`config.mk`:
```
export PLATFORM = asap7
export DESIGN_NAME = ddr_read_arbiter_flat
export DESIGN_NICKNAME = d
export VERILOG_FILES = /design/src/rtl/ddr_read_arbiter_if.sv /design/src/rtl/ddr_read_arbiter.sv /design/src/flat_wrapper.sv
export SDC_FILE = /design/constraint.sdc
export NUM_CORES = 1
export LEC_CHECK = 0
export ABC_AREA = 0
export BUFFER_PORTS_ARGS = -buffer_cell BUFx3_ASAP7_75t_R
export CAP_MARGIN = 15
export CORE_AREA = 1 1 11.8 14.1
export CORNER = TC
export DETAILED_ROUTE_END_ITERATION = 16
export DIE_AREA = 0 0 12.8 15.1
export MAX_ROUTING_LAYER = M5
export PLACE_DENSITY_LB_ADDON = 0.08
export SLEW_MARGIN = 5
export SYNTH_ARGS = -nofsm -noshare
export SYNTH_HDL_FRONTEND = slang
export SYNTH_HIERARCHICAL = 1
export SYNTH_MINIMUM_KEEP_SIZE = 0
export SYNTH_SLANG_ARGS = --single-unit
```
`constraint.sdc`:
```
# times in ps, capacitances in fF
create_clock -name clk_i -period 245 [get_ports clk_i]
set_clock_uncertainty 20 [all_clocks]
set_input_delay 12.25 -clock clk_i [delete_from_list [all_inputs] [get_ports clk_i]]
set_output_delay 12.25 -clock clk_i [all_outputs]
set_load 5 [all_outputs]
```
`src/rtl/ddr_read_arbiter_if.sv`:
```
// DDR read port bundle. The arbiter drives it as master; the memory side is the slave.
interface ddr_read_arbiter_if #(
  parameter int AddrWidth = 32,
  parameter int DataWidth = 64
);
  logic [AddrWidth-1:0] ddr_address;
  logic                 ddr_r_en;
  logic [DataWidth-1:0] ddr_r_data;
  logic                 ddr_r_valid;

  modport master (output ddr_address, ddr_r_en, input  ddr_r_data, ddr_r_valid);
  modport slave  (input  ddr_address, ddr_r_en, output ddr_r_data, ddr_r_valid);
endinterface

```
`src/rtl/ddr_read_arbiter.sv`:
```
// Round-robin arbiter sharing one DDR read port between NumRequesters clients.
// One read is outstanding at a time; each response is routed to its owner.

// Per-client request slot: holds one pending read and flags duplicate requests.
module ddr_read_arbiter_slot #(
  parameter int AddrWidth = 32
) (
  input  logic                 clk_i,
  input  logic                 rst_ni,
  input  logic                 req_en_i,
  input  logic [AddrWidth-1:0] req_addr_i,
  input  logic                 grant_i,
  input  logic                 busy_i,
  output logic                 pending_o,
  output logic [AddrWidth-1:0] addr_o,
  output logic                 drop_o
);
  logic                 pending_q;
  logic [AddrWidth-1:0] addr_q;

  // A request while one is already queued or in flight is dropped.
  assign drop_o    = req_en_i && (pending_q || busy_i);
  assign pending_o = pending_q;
  assign addr_o    = addr_q;

  // Pending flag: set on accepted request, cleared on grant (never both at once).
  always_ff @(posedge clk_i) begin
    if (!rst_ni)                   pending_q <= 1'b0;
    else if (req_en_i && !drop_o)  pending_q <= 1'b1;
    else if (grant_i)              pending_q <= 1'b0;
  end

  // Address latch; only meaningful while pending, so no reset needed.
  always_ff @(posedge clk_i) begin
    if (req_en_i && !drop_o) addr_q <= req_addr_i;
  end
endmodule

module ddr_read_arbiter #(
  parameter int NumRequesters = 2,
  parameter int AddrWidth     = 32,
  parameter int DataWidth     = 64
) (
  input  logic                                    clk_i,
  input  logic                                    rst_ni,
  input  logic [NumRequesters-1:0]                req_r_en_i,
  input  logic [NumRequesters-1:0][AddrWidth-1:0] req_address_i,
  output logic [NumRequesters-1:0]                req_r_valid_o,
  output logic [DataWidth-1:0]                    req_r_data_o,
  ddr_read_arbiter_if.master                      ddr,
  output logic                                    protocol_error_o
);
  localparam int PtrW = $clog2(NumRequesters);

  typedef logic [AddrWidth-1:0] ddr_address_t;
  typedef logic [PtrW-1:0]      ptr_t;
  typedef enum logic {IDLE, WAITING} state_e;

  state_e                              state_q, state_d;
  ptr_t                                owner_q, owner_d;
  ptr_t                                rr_ptr_q, rr_ptr_d;
  ptr_t                                gnt_idx;
  logic                                any_pending;
  logic                                err_q;
  logic                                idle_rsp;
  int                                  scan_idx;
  logic [NumRequesters-1:0]            pending_q, grant, busy, drop;
  ddr_address_t [NumRequesters-1:0]    addr_q;

  for (genvar i = 0; i < NumRequesters; i++) begin : g_slot
    // Owner stops being busy in its response cycle, so it may re-request then.
    assign busy[i] = (state_q == WAITING) && (owner_q == ptr_t'(i)) && !ddr.ddr_r_valid;

    ddr_read_arbiter_slot #(.AddrWidth(AddrWidth)) u_slot (
      .clk_i      (clk_i),
      .rst_ni     (rst_ni),
      .req_en_i   (req_r_en_i[i]),
      .req_addr_i (req_address_i[i]),
      .grant_i    (grant[i]),
      .busy_i     (busy[i]),
      .pending_o  (pending_q[i]),
      .addr_o     (addr_q[i]),
      .drop_o     (drop[i])
    );
  end

  // Round-robin scan: first registered pending index at or above rr_ptr_q, wrapping.
  always_comb begin
    any_pending = 1'b0;
    gnt_idx     = '0;
    scan_idx    = 0;
    for (int k = 0; k < NumRequesters; k++) begin
      scan_idx = int'(rr_ptr_q) + k;
      if (scan_idx >= NumRequesters) scan_idx = scan_idx - NumRequesters;
      if (!any_pending && pending_q[ptr_t'(scan_idx)]) begin
        any_pending = 1'b1;
        gnt_idx     = ptr_t'(scan_idx);
      end
    end
  end

  // Controller state, owner and round-robin pointer.
  always_ff @(posedge clk_i) begin
    if (!rst_ni) begin
      state_q  <= IDLE;
      owner_q  <= '0;
      rr_ptr_q <= '0;
    end else begin
      state_q  <= state_d;
      owner_q  <= owner_d;
      rr_ptr_q <= rr_ptr_d;
    end
  end

  // Next state and port outputs; outputs held quiet while reset is asserted.
  always_comb begin
    state_d         = state_q;
    owner_d         = owner_q;
    rr_ptr_d        = rr_ptr_q;
    grant           = '0;
    req_r_valid_o   = '0;
    ddr.ddr_r_en    = 1'b0;
    ddr.ddr_address = addr_q[gnt_idx];
    case (state_q)
      IDLE: begin
        if (any_pending) begin
          grant[gnt_idx] = 1'b1;
          ddr.ddr_r_en   = 1'b1;
          owner_d        = gnt_idx;
          rr_ptr_d       = (gnt_idx == ptr_t'(NumRequesters - 1)) ? '0 : gnt_idx + 1'b1;
          state_d        = WAITING;
        end
      end
      WAITING: begin
        if (ddr.ddr_r_valid) begin
          req_r_valid_o[owner_q] = 1'b1;
          state_d                = IDLE;
        end
      end
      default: state_d = IDLE;
    endcase
    if (!rst_ni) begin
      ddr.ddr_r_en  = 1'b0;
      req_r_valid_o = '0;
    end
  end

  assign req_r_data_o = ddr.ddr_r_data;
  assign idle_rsp     = (state_q == IDLE) && ddr.ddr_r_valid;

  // Sticky protocol error: duplicate request or response with nothing outstanding.
  always_ff @(posedge clk_i) begin
    if (!rst_ni)                   err_q <= 1'b0;
    else if (|drop || idle_rsp)    err_q <= 1'b1;
  end

  assign protocol_error_o = err_q && rst_ni;
endmodule

```
`src/flat_wrapper.sv`:
```
// flat-port wrapper written by rule: the top's interface ports become plain ports
module ddr_read_arbiter_flat 
#(
  parameter int NumRequesters = 2,
  parameter int AddrWidth     = 32,
  parameter int DataWidth     = 64
)
  (clk_i, rst_ni, req_r_en_i, req_address_i, req_r_valid_o, req_r_data_o, protocol_error_o, ddr_ddr_address, ddr_ddr_r_en, ddr_ddr_r_data, ddr_ddr_r_valid);
  ddr_read_arbiter_if #(.AddrWidth(AddrWidth), .DataWidth(DataWidth)) ddr_i ();
  input  logic clk_i;
  input  logic rst_ni;
  input  logic [NumRequesters-1:0] req_r_en_i;
  input  logic [NumRequesters-1:0][AddrWidth-1:0] req_address_i;
  output logic [NumRequesters-1:0] req_r_valid_o;
  output logic [DataWidth-1:0] req_r_data_o;
  output logic protocol_error_o;
  output wire logic [$bits(ddr_i.ddr_address)-1:0] ddr_ddr_address;
  output wire logic [$bits(ddr_i.ddr_r_en)-1:0] ddr_ddr_r_en;
  input wire logic [$bits(ddr_i.ddr_r_data)-1:0] ddr_ddr_r_data;
  input wire logic [$bits(ddr_i.ddr_r_valid)-1:0] ddr_ddr_r_valid;
  assign ddr_ddr_address = ddr_i.ddr_address;
  assign ddr_ddr_r_en = ddr_i.ddr_r_en;
  assign ddr_i.ddr_r_data = ddr_ddr_r_data;
  assign ddr_i.ddr_r_valid = ddr_ddr_r_valid;
  ddr_read_arbiter #(.NumRequesters(NumRequesters), .AddrWidth(AddrWidth), .DataWidth(DataWidth)) u_core (.clk_i(clk_i), .rst_ni(rst_ni), .req_r_en_i(req_r_en_i), .req_address_i(req_address_i), .req_r_valid_o(req_r_valid_o), .req_r_data_o(req_r_data_o), .ddr(ddr_i), .protocol_error_o(protocol_error_o));
endmodule
```
# After elaboration in Yosys (flattened, before gate mapping)
# Cells that the tools add are included.
# totals
regBits	70
inputBits	133
output_inout_bits	100
word_cells	77
# op_classes
addsub	4
order_cmp	8
mux	31
bitwise_logic	2
n_reduce_logical	24
# op_table
op	count
32-bit 2-to-1 mux	2
1-bit 2-to-1 mux	21
1-bit logical AND	13
2-bit 2-to-1 mux	5
1-bit by 2-bit less-than comparator with 1-bit output (second input constant)	4
1-bit logical NOT	4
2-bit nonzero test	2
1-bit logical OR	3
1-bit by 1-bit adder with 2-bit output (second input constant)	1
1-bit demux with 1-bit select	2
1-bit >= comparator (second input constant)	2
1-bit by 2-bit >= comparator with 1-bit output (second input constant)	1
2-bit >= comparator (second input constant)	1
1-bit NOT	2
1-bit one-hot mux with 2 select lines	1
2-bit AND reduction	1
2-bit OR reduction	1
1-bit subtractor (second input constant)	2
1-bit adder (second input constant)	1

# Longest topological paths before layout
# Gate-level depths: netlist (run 1).
# depth
depth_word	16
ltp_mapped	8
depth_no_buf	5

# Cells and area by module
# The synthesis (run 1) kept the hierarchy.
# modules_own_cells
mod	instances	cells_each	area_per_inst_um2	seq_area_each_um2
ddr_read_arbiter_slot	2	150	19.406	9.623
ddr_read_arbiter	1	169	15.571	1.166

# Least setup slack after synthesis (run 1)
# No wires, ideal clock.
# synth_path
path_type	reg2reg
from	register u_core.g_slot[1].u_slot.pending_q
to	register u_core.g_slot[0].u_slot.pending_q
setup_ps	20.4
t_arrival_ps	206.2
required_ps	204.6
setup_slack_ps	-1.7
path_stages_with_launch	9
path_buffers	3
synth_period_minus_slack_ps	246.7
path_cell_list	DFFHQNx1 -> BUFx6f -> INVx6 -> BUFx3 -> BUFx3 -> INVx1 -> OA211x2 -> OR2x2 -> AOI21x1
# synth_via
elab_chain_len	13
elab_cells_between_ends	18
cone_classes	2 x order compare; 12 x mux; 4 x reduce/logical
# synth_rtl
element	line	rtl
start, declared	ddr_read_arbiter.sv:18	logic pending_q;
start signal, assigned	ddr_read_arbiter.sv:28	if (!rst_ni) pending_q <= 1'b0;
start signal, assigned	ddr_read_arbiter.sv:29	else if (req_en_i && !drop_o) pending_q <= 1'b1;
start signal, assigned	ddr_read_arbiter.sv:30	else if (grant_i) pending_q <= 1'b0;
1-bit 2-to-1 mux (implied by the code) (2 in a row)	ddr_read_arbiter.sv:95	if (!any_pending && pending_q[ptr_t'(scan_idx)]) begin
1-bit 2-to-1 mux	ddr_read_arbiter.sv:95	
1-bit logical NOT	ddr_read_arbiter.sv:95	
1-bit logical AND	ddr_read_arbiter.sv:95	
1-bit 2-to-1 mux	ddr_read_arbiter.sv:95	
1-bit by 2-bit less-than comparator with 1-bit output (implied by the code) / 1-bit >= comparator (equally long branches)	ddr_read_arbiter.sv:127	grant[gnt_idx] = 1'b1;
1-bit logical AND (implied by the code)	ddr_read_arbiter.sv:127	
1-bit 2-to-1 mux (implied by the code)	ddr_read_arbiter.sv:127	
1-bit demux with 1-bit select	ddr_read_arbiter.sv:127	
2-bit 2-to-1 mux (*)	ddr_read_arbiter.sv:126	if (any_pending) begin
2-bit 2-to-1 mux (*)	ddr_read_arbiter.sv:124	case (state_q)
net u_core.grant[0]	ddr_read_arbiter.sv:67	logic [NumRequesters-1:0] pending_q, grant, busy, drop;
2-bit nonzero test (no source line) (*)	--	
end signal, assigned	ddr_read_arbiter.sv:28	
end signal, assigned	ddr_read_arbiter.sv:29	
end signal, assigned	ddr_read_arbiter.sv:30	
end, declared	ddr_read_arbiter.sv:18	
# The timed path passes the listed nets; every way through them passes the cells marked *. The select of a mux whose other input is x is not followed.
# A chain may end at the register's enable or synchronous reset.

# Final worst setup path (run 1)
# layout_path
from	register u_core.g_slot[0].u_slot.pending_q
to	output port ddr_ddr_address[0]
# layout_via
elab_chain_len	8
elab_cells_between_ends	11
cone_classes	9 x mux; 2 x reduce/logical
# layout_rtl
element	line	rtl
1-bit 2-to-1 mux (implied by the code) (2 in a row)	ddr_read_arbiter.sv:95	
1-bit 2-to-1 mux	ddr_read_arbiter.sv:95	
1-bit logical NOT	ddr_read_arbiter.sv:95	
1-bit logical AND	ddr_read_arbiter.sv:95	
1-bit 2-to-1 mux (*)	ddr_read_arbiter.sv:95	
32-bit 2-to-1 mux (implied by the code) (*) (2 in a row)	ddr_read_arbiter.sv:123	ddr.ddr_address = addr_q[gnt_idx];
end, declared	flat_wrapper.sv:17	output wire logic [$bits(ddr_i.ddr_address)-1:0] ddr_ddr_address;
# Mark *: on every way between the ends. The rest lies on a longest branch, timed or not. The select of a mux whose other input is x is not followed.

==> metrics, run 1 <==
vias per inst 6.02; hold path cells 4; Fillers 762; Synth Instances 469; DRC viols 0; die height 15.1 um; f_max 3320 MHz; worst-skew pair later-pin latency 62 ps; simple-gate area share of the yosys netlist 20.3%; data required time at the worst endpoint 213 ps; flop2flop setup slack -7 ps; CTS clk-pin slew, worst paths 22 ps; failing checks negative setup slack; CTS tree done; CTS H-tree lvls 3; Post-DP HPWL 865 um; most common cell after layout, fill and taps aside BUFx2; DP Area 60.1 sq um; FF+latch count, synth 70; P_leak 0.0768 uW; vias in the first global route 4693; first drt pass iteration count 3; routability cong. 0.569; CP Capture Type output port; Setup TNS -1916 ps; nets@finish 854; global-route wire length before repair 2170 um; Die X 12.8 um; Ant. Diodes 0; total gr overflow 0; post-synthesis compound-gate area fraction 20.1%; DIE AREA 193 sq um; Num CTS Buffers 9; main combinational cell family by area after synthesis buffers and inverters; CTS root buf BUFx4; worst-path fanout max 16; HP Start req_r_en_i[0]; core footprint 139 sq um; r2r startpoint u_core/state_q; WHS Endpoint u_core/g_slot[0].u_slot/addr_o[22]; Ys Warns 35; share of layout cells above drive strength 1 64.9%; synthesized area per cell 0.116 sq um; commonest non-fill, non-tap cells in the layout 202 x BUFx2, 90 x AO21x2, 86 x BUFx3; Peak supply drop 6370 uV; port bufs 104; post-synthesis xor/xnor area fraction 0%; max_slew headroom 70.4%; DR iter-0 viols 62; hold violation count in the final report 0; Post-synth ARST share 0%; worst path arrival time 269 ps; R2R depth 6; Tmin final 301 ps; # IOs 233; PwrDens 15100 nW/um^2; clock sink total 70; RR Endpoint u_core/g_slot[1].u_slot/addr_o[2]; max-cap viol count 0; adder-cell share of the synthesized area 0%; Post-Syn Area 54.4 sq um; Pins Over Slew Limit 0; WS Path Type reg2out; largest net degree at the start of global routing 34; sequential-to-total area share from yosys stat 37.5%; HP Class in2reg; initial core utilization 39.0%; Avg WL per Cell 1.83 um; row count 48; RSZ-0062 raised after global routing true; via count 4948; PnR Total Power 1220 uW; Total Wirelength 1510 um; DRT antenna net count 0; setup violators final 66; Syn Nets 602; final setup margin -56.3 ps; largest buffer count on any clock path 2; gr usage total 11.3%; Tightest Pin Transition 94.6 ps; Post-synth top flop DFFHQNx1; Netlist cell types 22; post-route cell area 80.9 sq um; Synth-to-Final Area Change 48.7%; Final Cycle Share 123%; status finished, violations left; crit start category register
per-layer routing:
| metal | vias to the layer above | track usage, % | routed length [um] |
|---|---|---|---|
| M7 | - | - | 0 |
| M6 | 0 | - | 0 |
| M5 | 0 | 3.02 | 87 |
| M4 | 203 | 2.88 | 113 |
| M3 | 242 | 17.4 | 729 |
| M2 | 2484 | 18.9 | 575 |
| M1 | 2019 | - | - |
repair_timing:
item / in CTS / in global routing
hold buffers: 123 / 77
resized for setup: 71 / 27
endpoints found under the hold margin: 70 / 64
endpoints found under the setup margin: 35 / 79
setup buffers: 6 / 4
gates cloned: 3 / 6
pin swaps: 6 / 39
through the flow:
step                cells  hold WS, ps  setup slack, ps  util, %
floorplan             469        -5.46            0.352        -
global placement      589         4.62            -5.94     43.1
finish                822         3.97            -56.3     58.1
detailed placement    589         4.62            -8.30     43.1
global route          822         1.60            -66.7     58.1
CTS                   736        -36.4            -59.8     52.9
critical path: stages (launching register included):
cell      delay (ps)
DFFHQNx1          71
INVx6             12
NAND2x2           23
BUFx6f            33
AND3x1            27
AO21x2            19
BUFx6f            19
cells in the mapped netlist, types with 3 or more instances:
| library cell | n | area, sq um |
|---|---|---|
| AND2x2 | 4 | 0.350 |
| AND3x1 | 33 | 2.89 |
| AND4x1 | 66 | 6.74 |
| AO21x1 | 7 | 0.612 |
| AO21x2 | 90 | 9.19 |
| AOI21x1 | 3 | 0.350 |
| BUFx2 | 82 | 5.98 |
| BUFx3 | 5 | 0.437 |
| BUFx6f | 14 | 2.04 |
| DFFHQNx1 | 70 | 20.4 |
| INVx1 | 75 | 3.28 |
| OA211x2 | 3 | 0.350 |
| OA21x2 | 3 | 0.306 |
cells by family after synthesis:
kind of cell	count (synthesis)
buf+inv	179
compound gates	107
flops	70
simple gates	113
state kept, by name, indices dropped and copies added (netlist names):
name	count
u_core/g_slot.u_slot/pending_o	2
u_core/rr_ptr_q	1
u_core/state_q	1
u_core/err_q	1
u_core/owner_q	1
u_core/g_slot.u_slot/addr_o	64
worst max-delay path by stage:
stage                                       from                                  to  slack, ps  depth (start not counted)
3_3_place_gp   u_core/g_slot[0].u_slot/pending_o                 ddr_ddr_address[13]         -6                          5
5_1_grt        u_core/g_slot[0].u_slot/pending_o                 ddr_ddr_address[21]        -67                          6
4_1_cts        u_core/g_slot[0].u_slot/pending_o                 ddr_ddr_address[27]        -60                          6
3_5_place_dp   u_core/g_slot[0].u_slot/pending_o                 ddr_ddr_address[17]         -8                          5
2_1_floorplan                     u_core/state_q  u_core/g_slot[0].u_slot/addr_o[10]        0.4                          7
6_report       u_core/g_slot[0].u_slot/pending_o                  ddr_ddr_address[0]        -56                          6
layout make-up:
class / instances / area [sq um] / area share [%]
flip-flops and latches: 70 / 20.4 / 25.2
well taps: 96 / 2.80 / 3.46
multi-input cells: 222 / 22.2 / 27.5
clock buffers: 14 / 1.59 / 1.96
repair buffers: 340 / 30.1 / 37.2
inverters: 78 / 3.62 / 4.47
clock inverters: 2 / 0.146 / 0.180
power breakdown:
part	internal, uW	switching, uW	total (uW)
registers	426	18.9	445
clock network	119	121	239
logic	297	240	537
total	842	380	1220
Power figures use the tool's default switching activity.
==> run 2, diff against run 1 <==
Settings changed: CAP_MARGIN 15 to 20, CORE_AREA 1 1 11.8 14.1 to 1 1 11.5 13.8, DIE_AREA 0 0 12.8 15.1 to 0 0 12.5 14.8.
==> metrics, run 2 (synthesis gave the netlist of run 1 again) <==
final setup margin -61.6 ps (was -56.3 ps); Tmin final 307 ps (was 301 ps); port bufs 104 (unchanged); worst-path cell with the longest stage delay DFFHQNx1 (unchanged); worst path arrival time 274 ps (was 269 ps); r2r startpoint u_core/g_slot[0].u_slot/pending_o (was u_core/state_q); largest net degree at the start of global routing 35 (was 34); DRC viols 0 (unchanged); data required time at the worst endpoint 213 ps (about the same); dpl ws -6.93 ps (was -8.30 ps); worst-path fanout max 16 (unchanged); WS Path Type reg2out (unchanged); Non-Filler Instances 814 (was 822); PnR Total Power 1250 uW (was 1220 uW); Die X 12.5 um (was 12.8 um); setup violators final 71 (was 66); share of layout cells above drive strength 1 64.3% (was 64.9%); commonest non-fill, non-tap cells in the layout 202 x BUFx2, 90 x AO21x2, 84 x BUFx3 (was 202 x BUFx2, 90 x AO21x2, 86 x BUFx3); HP Class in2reg (unchanged); Total Wirelength 1490 um (was 1510 um); initial core utilization 41.1% (was 39.0%); post-route cell area 80.3 sq um (was 80.9 sq um); routability cong. 0.553 (was 0.569); global-route wire length before repair 2110 um (was 2170 um); row count 47 (was 48); most common cell after layout, fill and taps aside BUFx2 (unchanged); CP Cell Sequence INVx6 -> NAND2x2 -> BUFx6f -> AND3x1 -> AO21x2 -> BUFx6f (unchanged); flop2flop setup slack -46 ps (was -7 ps); CTS tree done (unchanged); status finished, violations left (unchanged); RR Endpoint u_core/g_slot[0].u_slot/addr_o[1] (was u_core/g_slot[1].u_slot/addr_o[2]); Synth-to-Final Area Change 47.6% (was 48.7%); RSZ-0062 raised after global routing true (unchanged); max-cap viol count 0 (unchanged); Crit. Startpoint u_core/g_slot[0].u_slot/pending_o (unchanged); largest buffer count on any clock path 2 (unchanged); Final Cycle Share 125% (was 123%); CTS H-tree lvls 3 (unchanged); Post-DP HPWL 848 um (was 865 um); R2R depth 9 (was 6); Fillers 692 (was 762); failing checks negative setup slack (unchanged); # IOs 233 (unchanged); core footprint 132 sq um (was 139 sq um); worst-skew pair later-pin latency 63 ps (was 62 ps); vias per inst 6.11 (was 6.02); hold violation count in the final report 0 (unchanged); max incr delay on CP 72 ps (was 71 ps); placed insts 586 (was 589); Pins Over Slew Limit 0 (unchanged); Setup TNS -3083 ps (was -1916 ps); Routed M2 length 585 um (was 575 um); crit start category register (unchanged); Num CTS Buffers 9 (unchanged); die height 14.8 um (was 15.1 um); clock sink total 70 (unchanged); number of flip-flops under the largest register name 64 (unchanged); M4 WL post-DR 112 um (was 113 um); CTS root buf BUFx4 (unchanged); vias in the first global route 4554 (was 4693); f_max 3260 MHz (was 3320 MHz); length of routed M3 wiring 714 um (was 729 um); DRT antenna net count 0 (unchanged); Ant. Diodes 0 (unchanged); cell repeated most along the worst path BUFx6f (unchanged); Avg WL per Cell 1.83 um (about the same); gr usage total 11.7% (was 11.3%); via count 4970 (was 4948); Tightest Pin Transition 94.6 ps (about the same); Peak supply drop 5240 uV (was 6370 uV); DIE AREA 185 sq um (was 193 sq um); total gr overflow 0 (unchanged); CTS clk-pin slew, worst paths 22 ps (about the same); DP Area 60.0 sq um (was 60.1 sq um); CP Capture Type output port (unchanged); Critical Path Sink ddr_ddr_address[15] (was ddr_ddr_address[0]); max_slew headroom 70.4% (about the same); PwrDens 15500 nW/um^2 (was 15100 nW/um^2); first drt pass iteration count 4 (was 3); DR iter-0 viols 116 (was 62); nets@finish 848 (was 854); P_leak 0.0757 uW (was 0.0768 uW)
run 2: cell count changes in the layout (fill, tap and decap cells not counted), sizes merged:
cell,previous run,this run
NAND2,4,3
BUF,354,350
INV,80,79
run 2: worst max-delay path, delay by kind of cell, from the launching register on:
kind,cells,cell delay [ps]
AOI/OAI and AO/OA,1,19
buffers and inverters,3,65
DFF,1,71
and+or+nand+nor,2,53
run 2: routing by layer:
metal	vias up	global-route usage, %	share of wire (%)
M7	-	-	0
M6	0	-	0
M5	0	3.07	5.0
M4	182	3.34	7.5
M3	224	17.7	48
M2	2558	19.7	39
M1	2006	-	-
run 2: through the flow:
| step | utilization [%] | hold slack, ps |
|---|---|---|
| 3_3_place_gp | 45.4 | 4.62 |
| 4_1_cts | 55.7 | -35.9 |
| 2_1_floorplan | - | -5.46 |
| 3_5_place_dp | 45.4 | 4.62 |
| 6_report | 60.7 | 4.09 |
| 5_1_grt | 60.7 | 1.32 |
run 2: how the worst min path moves through the flow:
| stage | startpoint | endpoint | slack, ps | cells after the start |
|---|---|---|---|---|
| floorplan | rst_ni | u_core/g_slot[0].u_slot/pending_o | -5 | 2 |
| global placement | ddr_ddr_r_data[0] | req_r_data_o[0] | 5 | 0 |
| detailed placement | ddr_ddr_r_data[0] | req_r_data_o[0] | 5 | 0 |
| CTS | req_address_i[47] | u_core/g_slot[1].u_slot/addr_o[15] | -36 | 3 |
| global route | req_r_en_i[0] | u_core/g_slot[0].u_slot/addr_o[23] | 1 | 4 |
| finish | req_r_en_i[0] | u_core/g_slot[0].u_slot/addr_o[24] | 4 | 4 |
run 2: what timing repair did:
item,4_1_cts,5_1_grt
hold endpoints to repair,70,65
endpoints found under the setup margin,35,82
cloned,1,4
pin swaps,5,7
hold buffers,123,77
setup buffers,5,4
gates resized for setup,69,18
run 2: where the power goes:
part	leakage, uW	internal [uW]	total (uW)	switching (uW)
Sequential	0.0161	426	445	18.8
Clock	0.00258	148	268	121
Combinational	0.0571	295	534	239
Total	0.0757	868	1250	378
run 2: area by class of cell:
class	instances	area, sq um	share of cell area, %
repair buffers	335	29.5	36.7
multi-input cells	221	22.1	27.5
flip-flops and latches	70	20.4	25.4
inverters	78	3.59	4.47
well taps	94	2.74	3.41
clock buffers	15	1.94	2.42
clock inverters	1	0.0729	0.0908
==> run 3, diff against run 2 <==
Settings changed: CORE_AREA 1 1 11.5 13.8 to 1 1 11.1 13.3, DIE_AREA 0 0 12.5 14.8 to 0 0 12.1 14.3, SYNTH_HIERARCHICAL 1 to not set, SYNTH_MINIMUM_KEEP_SIZE 0 to not set.
==> metrics, run 3 <==
Die X 12.1 um (was 12.5 um); most common cell in the netlist BUFx2 (was AO21x2); clock sink total 70 (unchanged); worst-path cell with the longest stage delay DFFHQNx1 (unchanged); Fillers 594 (was 692); FF+latch count, synth 70 (unchanged); Synth-to-Final Area Change 63.6% (was 47.6%); CTS H-tree lvls 3 (unchanged); core footprint 122 sq um (was 132 sq um); worst path arrival time 261 ps (was 274 ps); synth cell count leaders 77 x BUFx2, 70 x DFFHQNx1, 67 x NOR2x1 (was 90 x AO21x2, 82 x BUFx2, 75 x INVx1); P_leak 0.0746 uW (was 0.0757 uW); DR iter-0 viols 70 (was 116); hold violation count in the final report 13 (was 0); max_slew headroom 85.1% (was 70.4%); DIE AREA 173 sq um (was 185 sq um); Netlist cell types 20 (was 22); status finished, violations left (unchanged); DRT antenna net count 0 (unchanged); data required time at the worst endpoint 213 ps (about the same); Syn Nets 518 (was 602); synthesized area per cell 0.127 sq um (was 0.116 sq um); # IOs 233 (unchanged); WS Path Type reg2out (unchanged); most common cell after layout, fill and taps aside BUFx2 (unchanged); CP Capture Type output port (unchanged); CTS tree done (unchanged); initial core utilization 40.1% (was 41.1%); global-route wire length before repair 1640 um (was 2110 um); worst-path fanout max 15 (was 16); max incr delay on CP 57 ps (was 72 ps); share of layout cells above drive strength 1 70.8% (was 64.3%); Avg WL per Cell 1.57 um (was 1.83 um); commonest non-fill, non-tap cells in the layout 243 x BUFx2, 120 x BUFx3, 70 x DFFHQNx1 (was 202 x BUFx2, 90 x AO21x2, 84 x BUFx3); Pins Over Slew Limit 0 (unchanged); vias per inst 5.61 (was 6.11); row count 45 (was 47); Num CTS Buffers 9 (unchanged); Post-DP HPWL 675 um (was 848 um); nets@finish 820 (was 848); first drt pass iteration count 3 (was 4); Yosys top cell area share 41.7% (was 37.5%); register area 20.4 sq um (unchanged); main combinational cell family by area after synthesis compound AO/OA/AOI/OAI gates (was buffers and inverters); PwrDens 15400 nW/um^2 (was 15500 nW/um^2); synth top area cells DFFHQNx1 42%, NOR2x1 12%, BUFx2 11% (was DFFHQNx1 38%, AO21x2 17%, AND4x1 12%); area of the multi-input gates 23.0 sq um (was 22.1 sq um); die height 14.3 um (was 14.8 um); f_max 3410 MHz (was 3260 MHz); CTS root buf BUFx4 (unchanged); CTS clk-pin slew, worst paths 23 ps (was 22 ps); crit start category register (unchanged); max-cap viol count 0 (unchanged); routability cong. 0.524 (was 0.553); RSZ-0062 raised after global routing true (unchanged); Synth Instances 385 (was 469); post-synthesis xor/xnor area fraction 0% (unchanged); Buf/Inv on CP 3 (unchanged); Total Wirelength 1230 um (was 1490 um); HP Class in2reg (unchanged); Peak supply drop 5200 uV (was 5240 uV); final design utilization 65.6% (was 60.7%); total gr overflow 0 (unchanged); largest buffer count on any clock path 2 (unchanged); gr usage total 9.39% (was 11.7%); via count 4390 (was 4970); Ys Warns 1 (was 35); Tightest Pin Transition 47.7 ps (was 94.6 ps); failing checks negative hold slack, negative setup slack (was negative setup slack); CP delay by family, top buffers and inverters (was flip-flops); worst-skew pair later-pin latency 62 ps (was 63 ps); largest net degree at the start of global routing 36 (was 35); Final Cycle Share 120% (was 125%); Post-synth ARST share 0% (unchanged); Post-synth top flop DFFHQNx1 (unchanged); simple-gate area share of the yosys netlist 19.2% (was 20.3%); adder-cell share of the synthesized area 0% (unchanged); port bufs 104 (unchanged); CP Cell Sequence INVx1 -> OA21x2 -> BUFx6f -> AND2x2 -> AOI21x1 -> BUFx3 (was INVx6 -> NAND2x2 -> BUFx6f -> AND3x1 -> AO21x2 -> BUFx6f); PnR Total Power 1230 uW (was 1250 uW); sequential-to-total area share from yosys stat 41.7% (was 37.5%); hold slack final -26.8 ps (was 4.09 ps); post-synthesis compound-gate area fraction 23.3% (was 20.1%); Tmin final 293 ps (was 307 ps); setup violators final 61 (was 71); DRC viols 0 (unchanged); vias in the first global route 3742 (was 4554); post-synth top area cell DFFHQNx1 (unchanged); number of flip-flops under the largest register name 64 (unchanged); Ant. Diodes 0 (unchanged); Post-Syn Area 48.9 sq um (was 54.4 sq um); final setup margin -48.4 ps (was -61.6 ps)
==> run 3: what timing repair did <==
| action | CTS | global route |
|---|---|---|
| pin swaps | 2 | 2 |
| gates cloned | 1 | 6 |
| endpoints found under the hold margin | 70 | 70 |
| setup buffers | 9 | 6 |
| hold buffers | 108 | 132 |
| gates resized for setup | 10 | 58 |
| setup endpoints to repair | 35 | 75 |
==> run 3: final timing paths <==
kind,cells after the start,end,slack [ps],start
max,6,ddr_ddr_address[12],-48,u_core.rr_ptr_q
min,3,u_core.err_q,-27,req_r_en_i[0]
max reg2reg,8,u_core.g_slot[0].u_slot.addr_o[12],-14,u_core.state_q
min reg2reg,2,u_core.g_slot[1].u_slot.addr_o[30],51,u_core.g_slot[1].u_slot.addr_o[30]
==> run 3: worst min-delay path, stage by stage <==
cell	delay, ps
BUFx3	15
AO221x1	22
OA21x2	22
==> run 3: metrics by stage <==
step	hold WS [ps]	area (sq um)	setup TNS [ps]	setup WS [ps]	instances
6_report	-26.8	80.1	-1668	-48.4	782
4_1_cts	-50.6	66.4	-1511	-49.4	640
2_1_floorplan	0.449	48.9	0	6.17	385
3_3_place_gp	4.62	55.2	0	14.9	507
3_5_place_dp	4.62	55.2	0	15.3	507
5_1_grt	-31.4	80.1	-2217	-60.6	782
==> run 3: cell type report <==
cell class / count / area share, %
flip-flops and latches: 70 / 25.5
inverters: 7 / 0.401
clock buffers: 15 / 2.48
repair buffers: 379 / 39.6
multi-input cells: 220 / 28.7
well taps: 90 / 3.28
clock inverters: 1 / 0.0910
==> run 3: per-layer routing <==
layer / global-route usage [%] / routed length, um / up-vias
M2: 15.8 / 457 / 2225
M1: - / - / 1789
M5: 3.80 / 82 / 0
M7: - / 0 / -
M4: 2.75 / 74 / 199
M3: 13.3 / 611 / 177
M6: - / 0 / 0
==> run 3: cells by family (layout without fill, tap and decap cells) <==
| kind of cell | after synthesis | after routing |
|---|---|---|
| and+or+nand+nor | 107 | 107 |
| AOI/OAI and AO/OA | 113 | 113 |
| buffers and inverters | 95 | 402 |
| DFF | 70 | 70 |
==> run 3: report_power, final <==
part	leakage [uW]	switching (uW)	internal, uW
Clock	0.00269	118	154
Sequential	0.0161	55.4	424
Combinational	0.0559	215	263
Total	0.0746	389	841
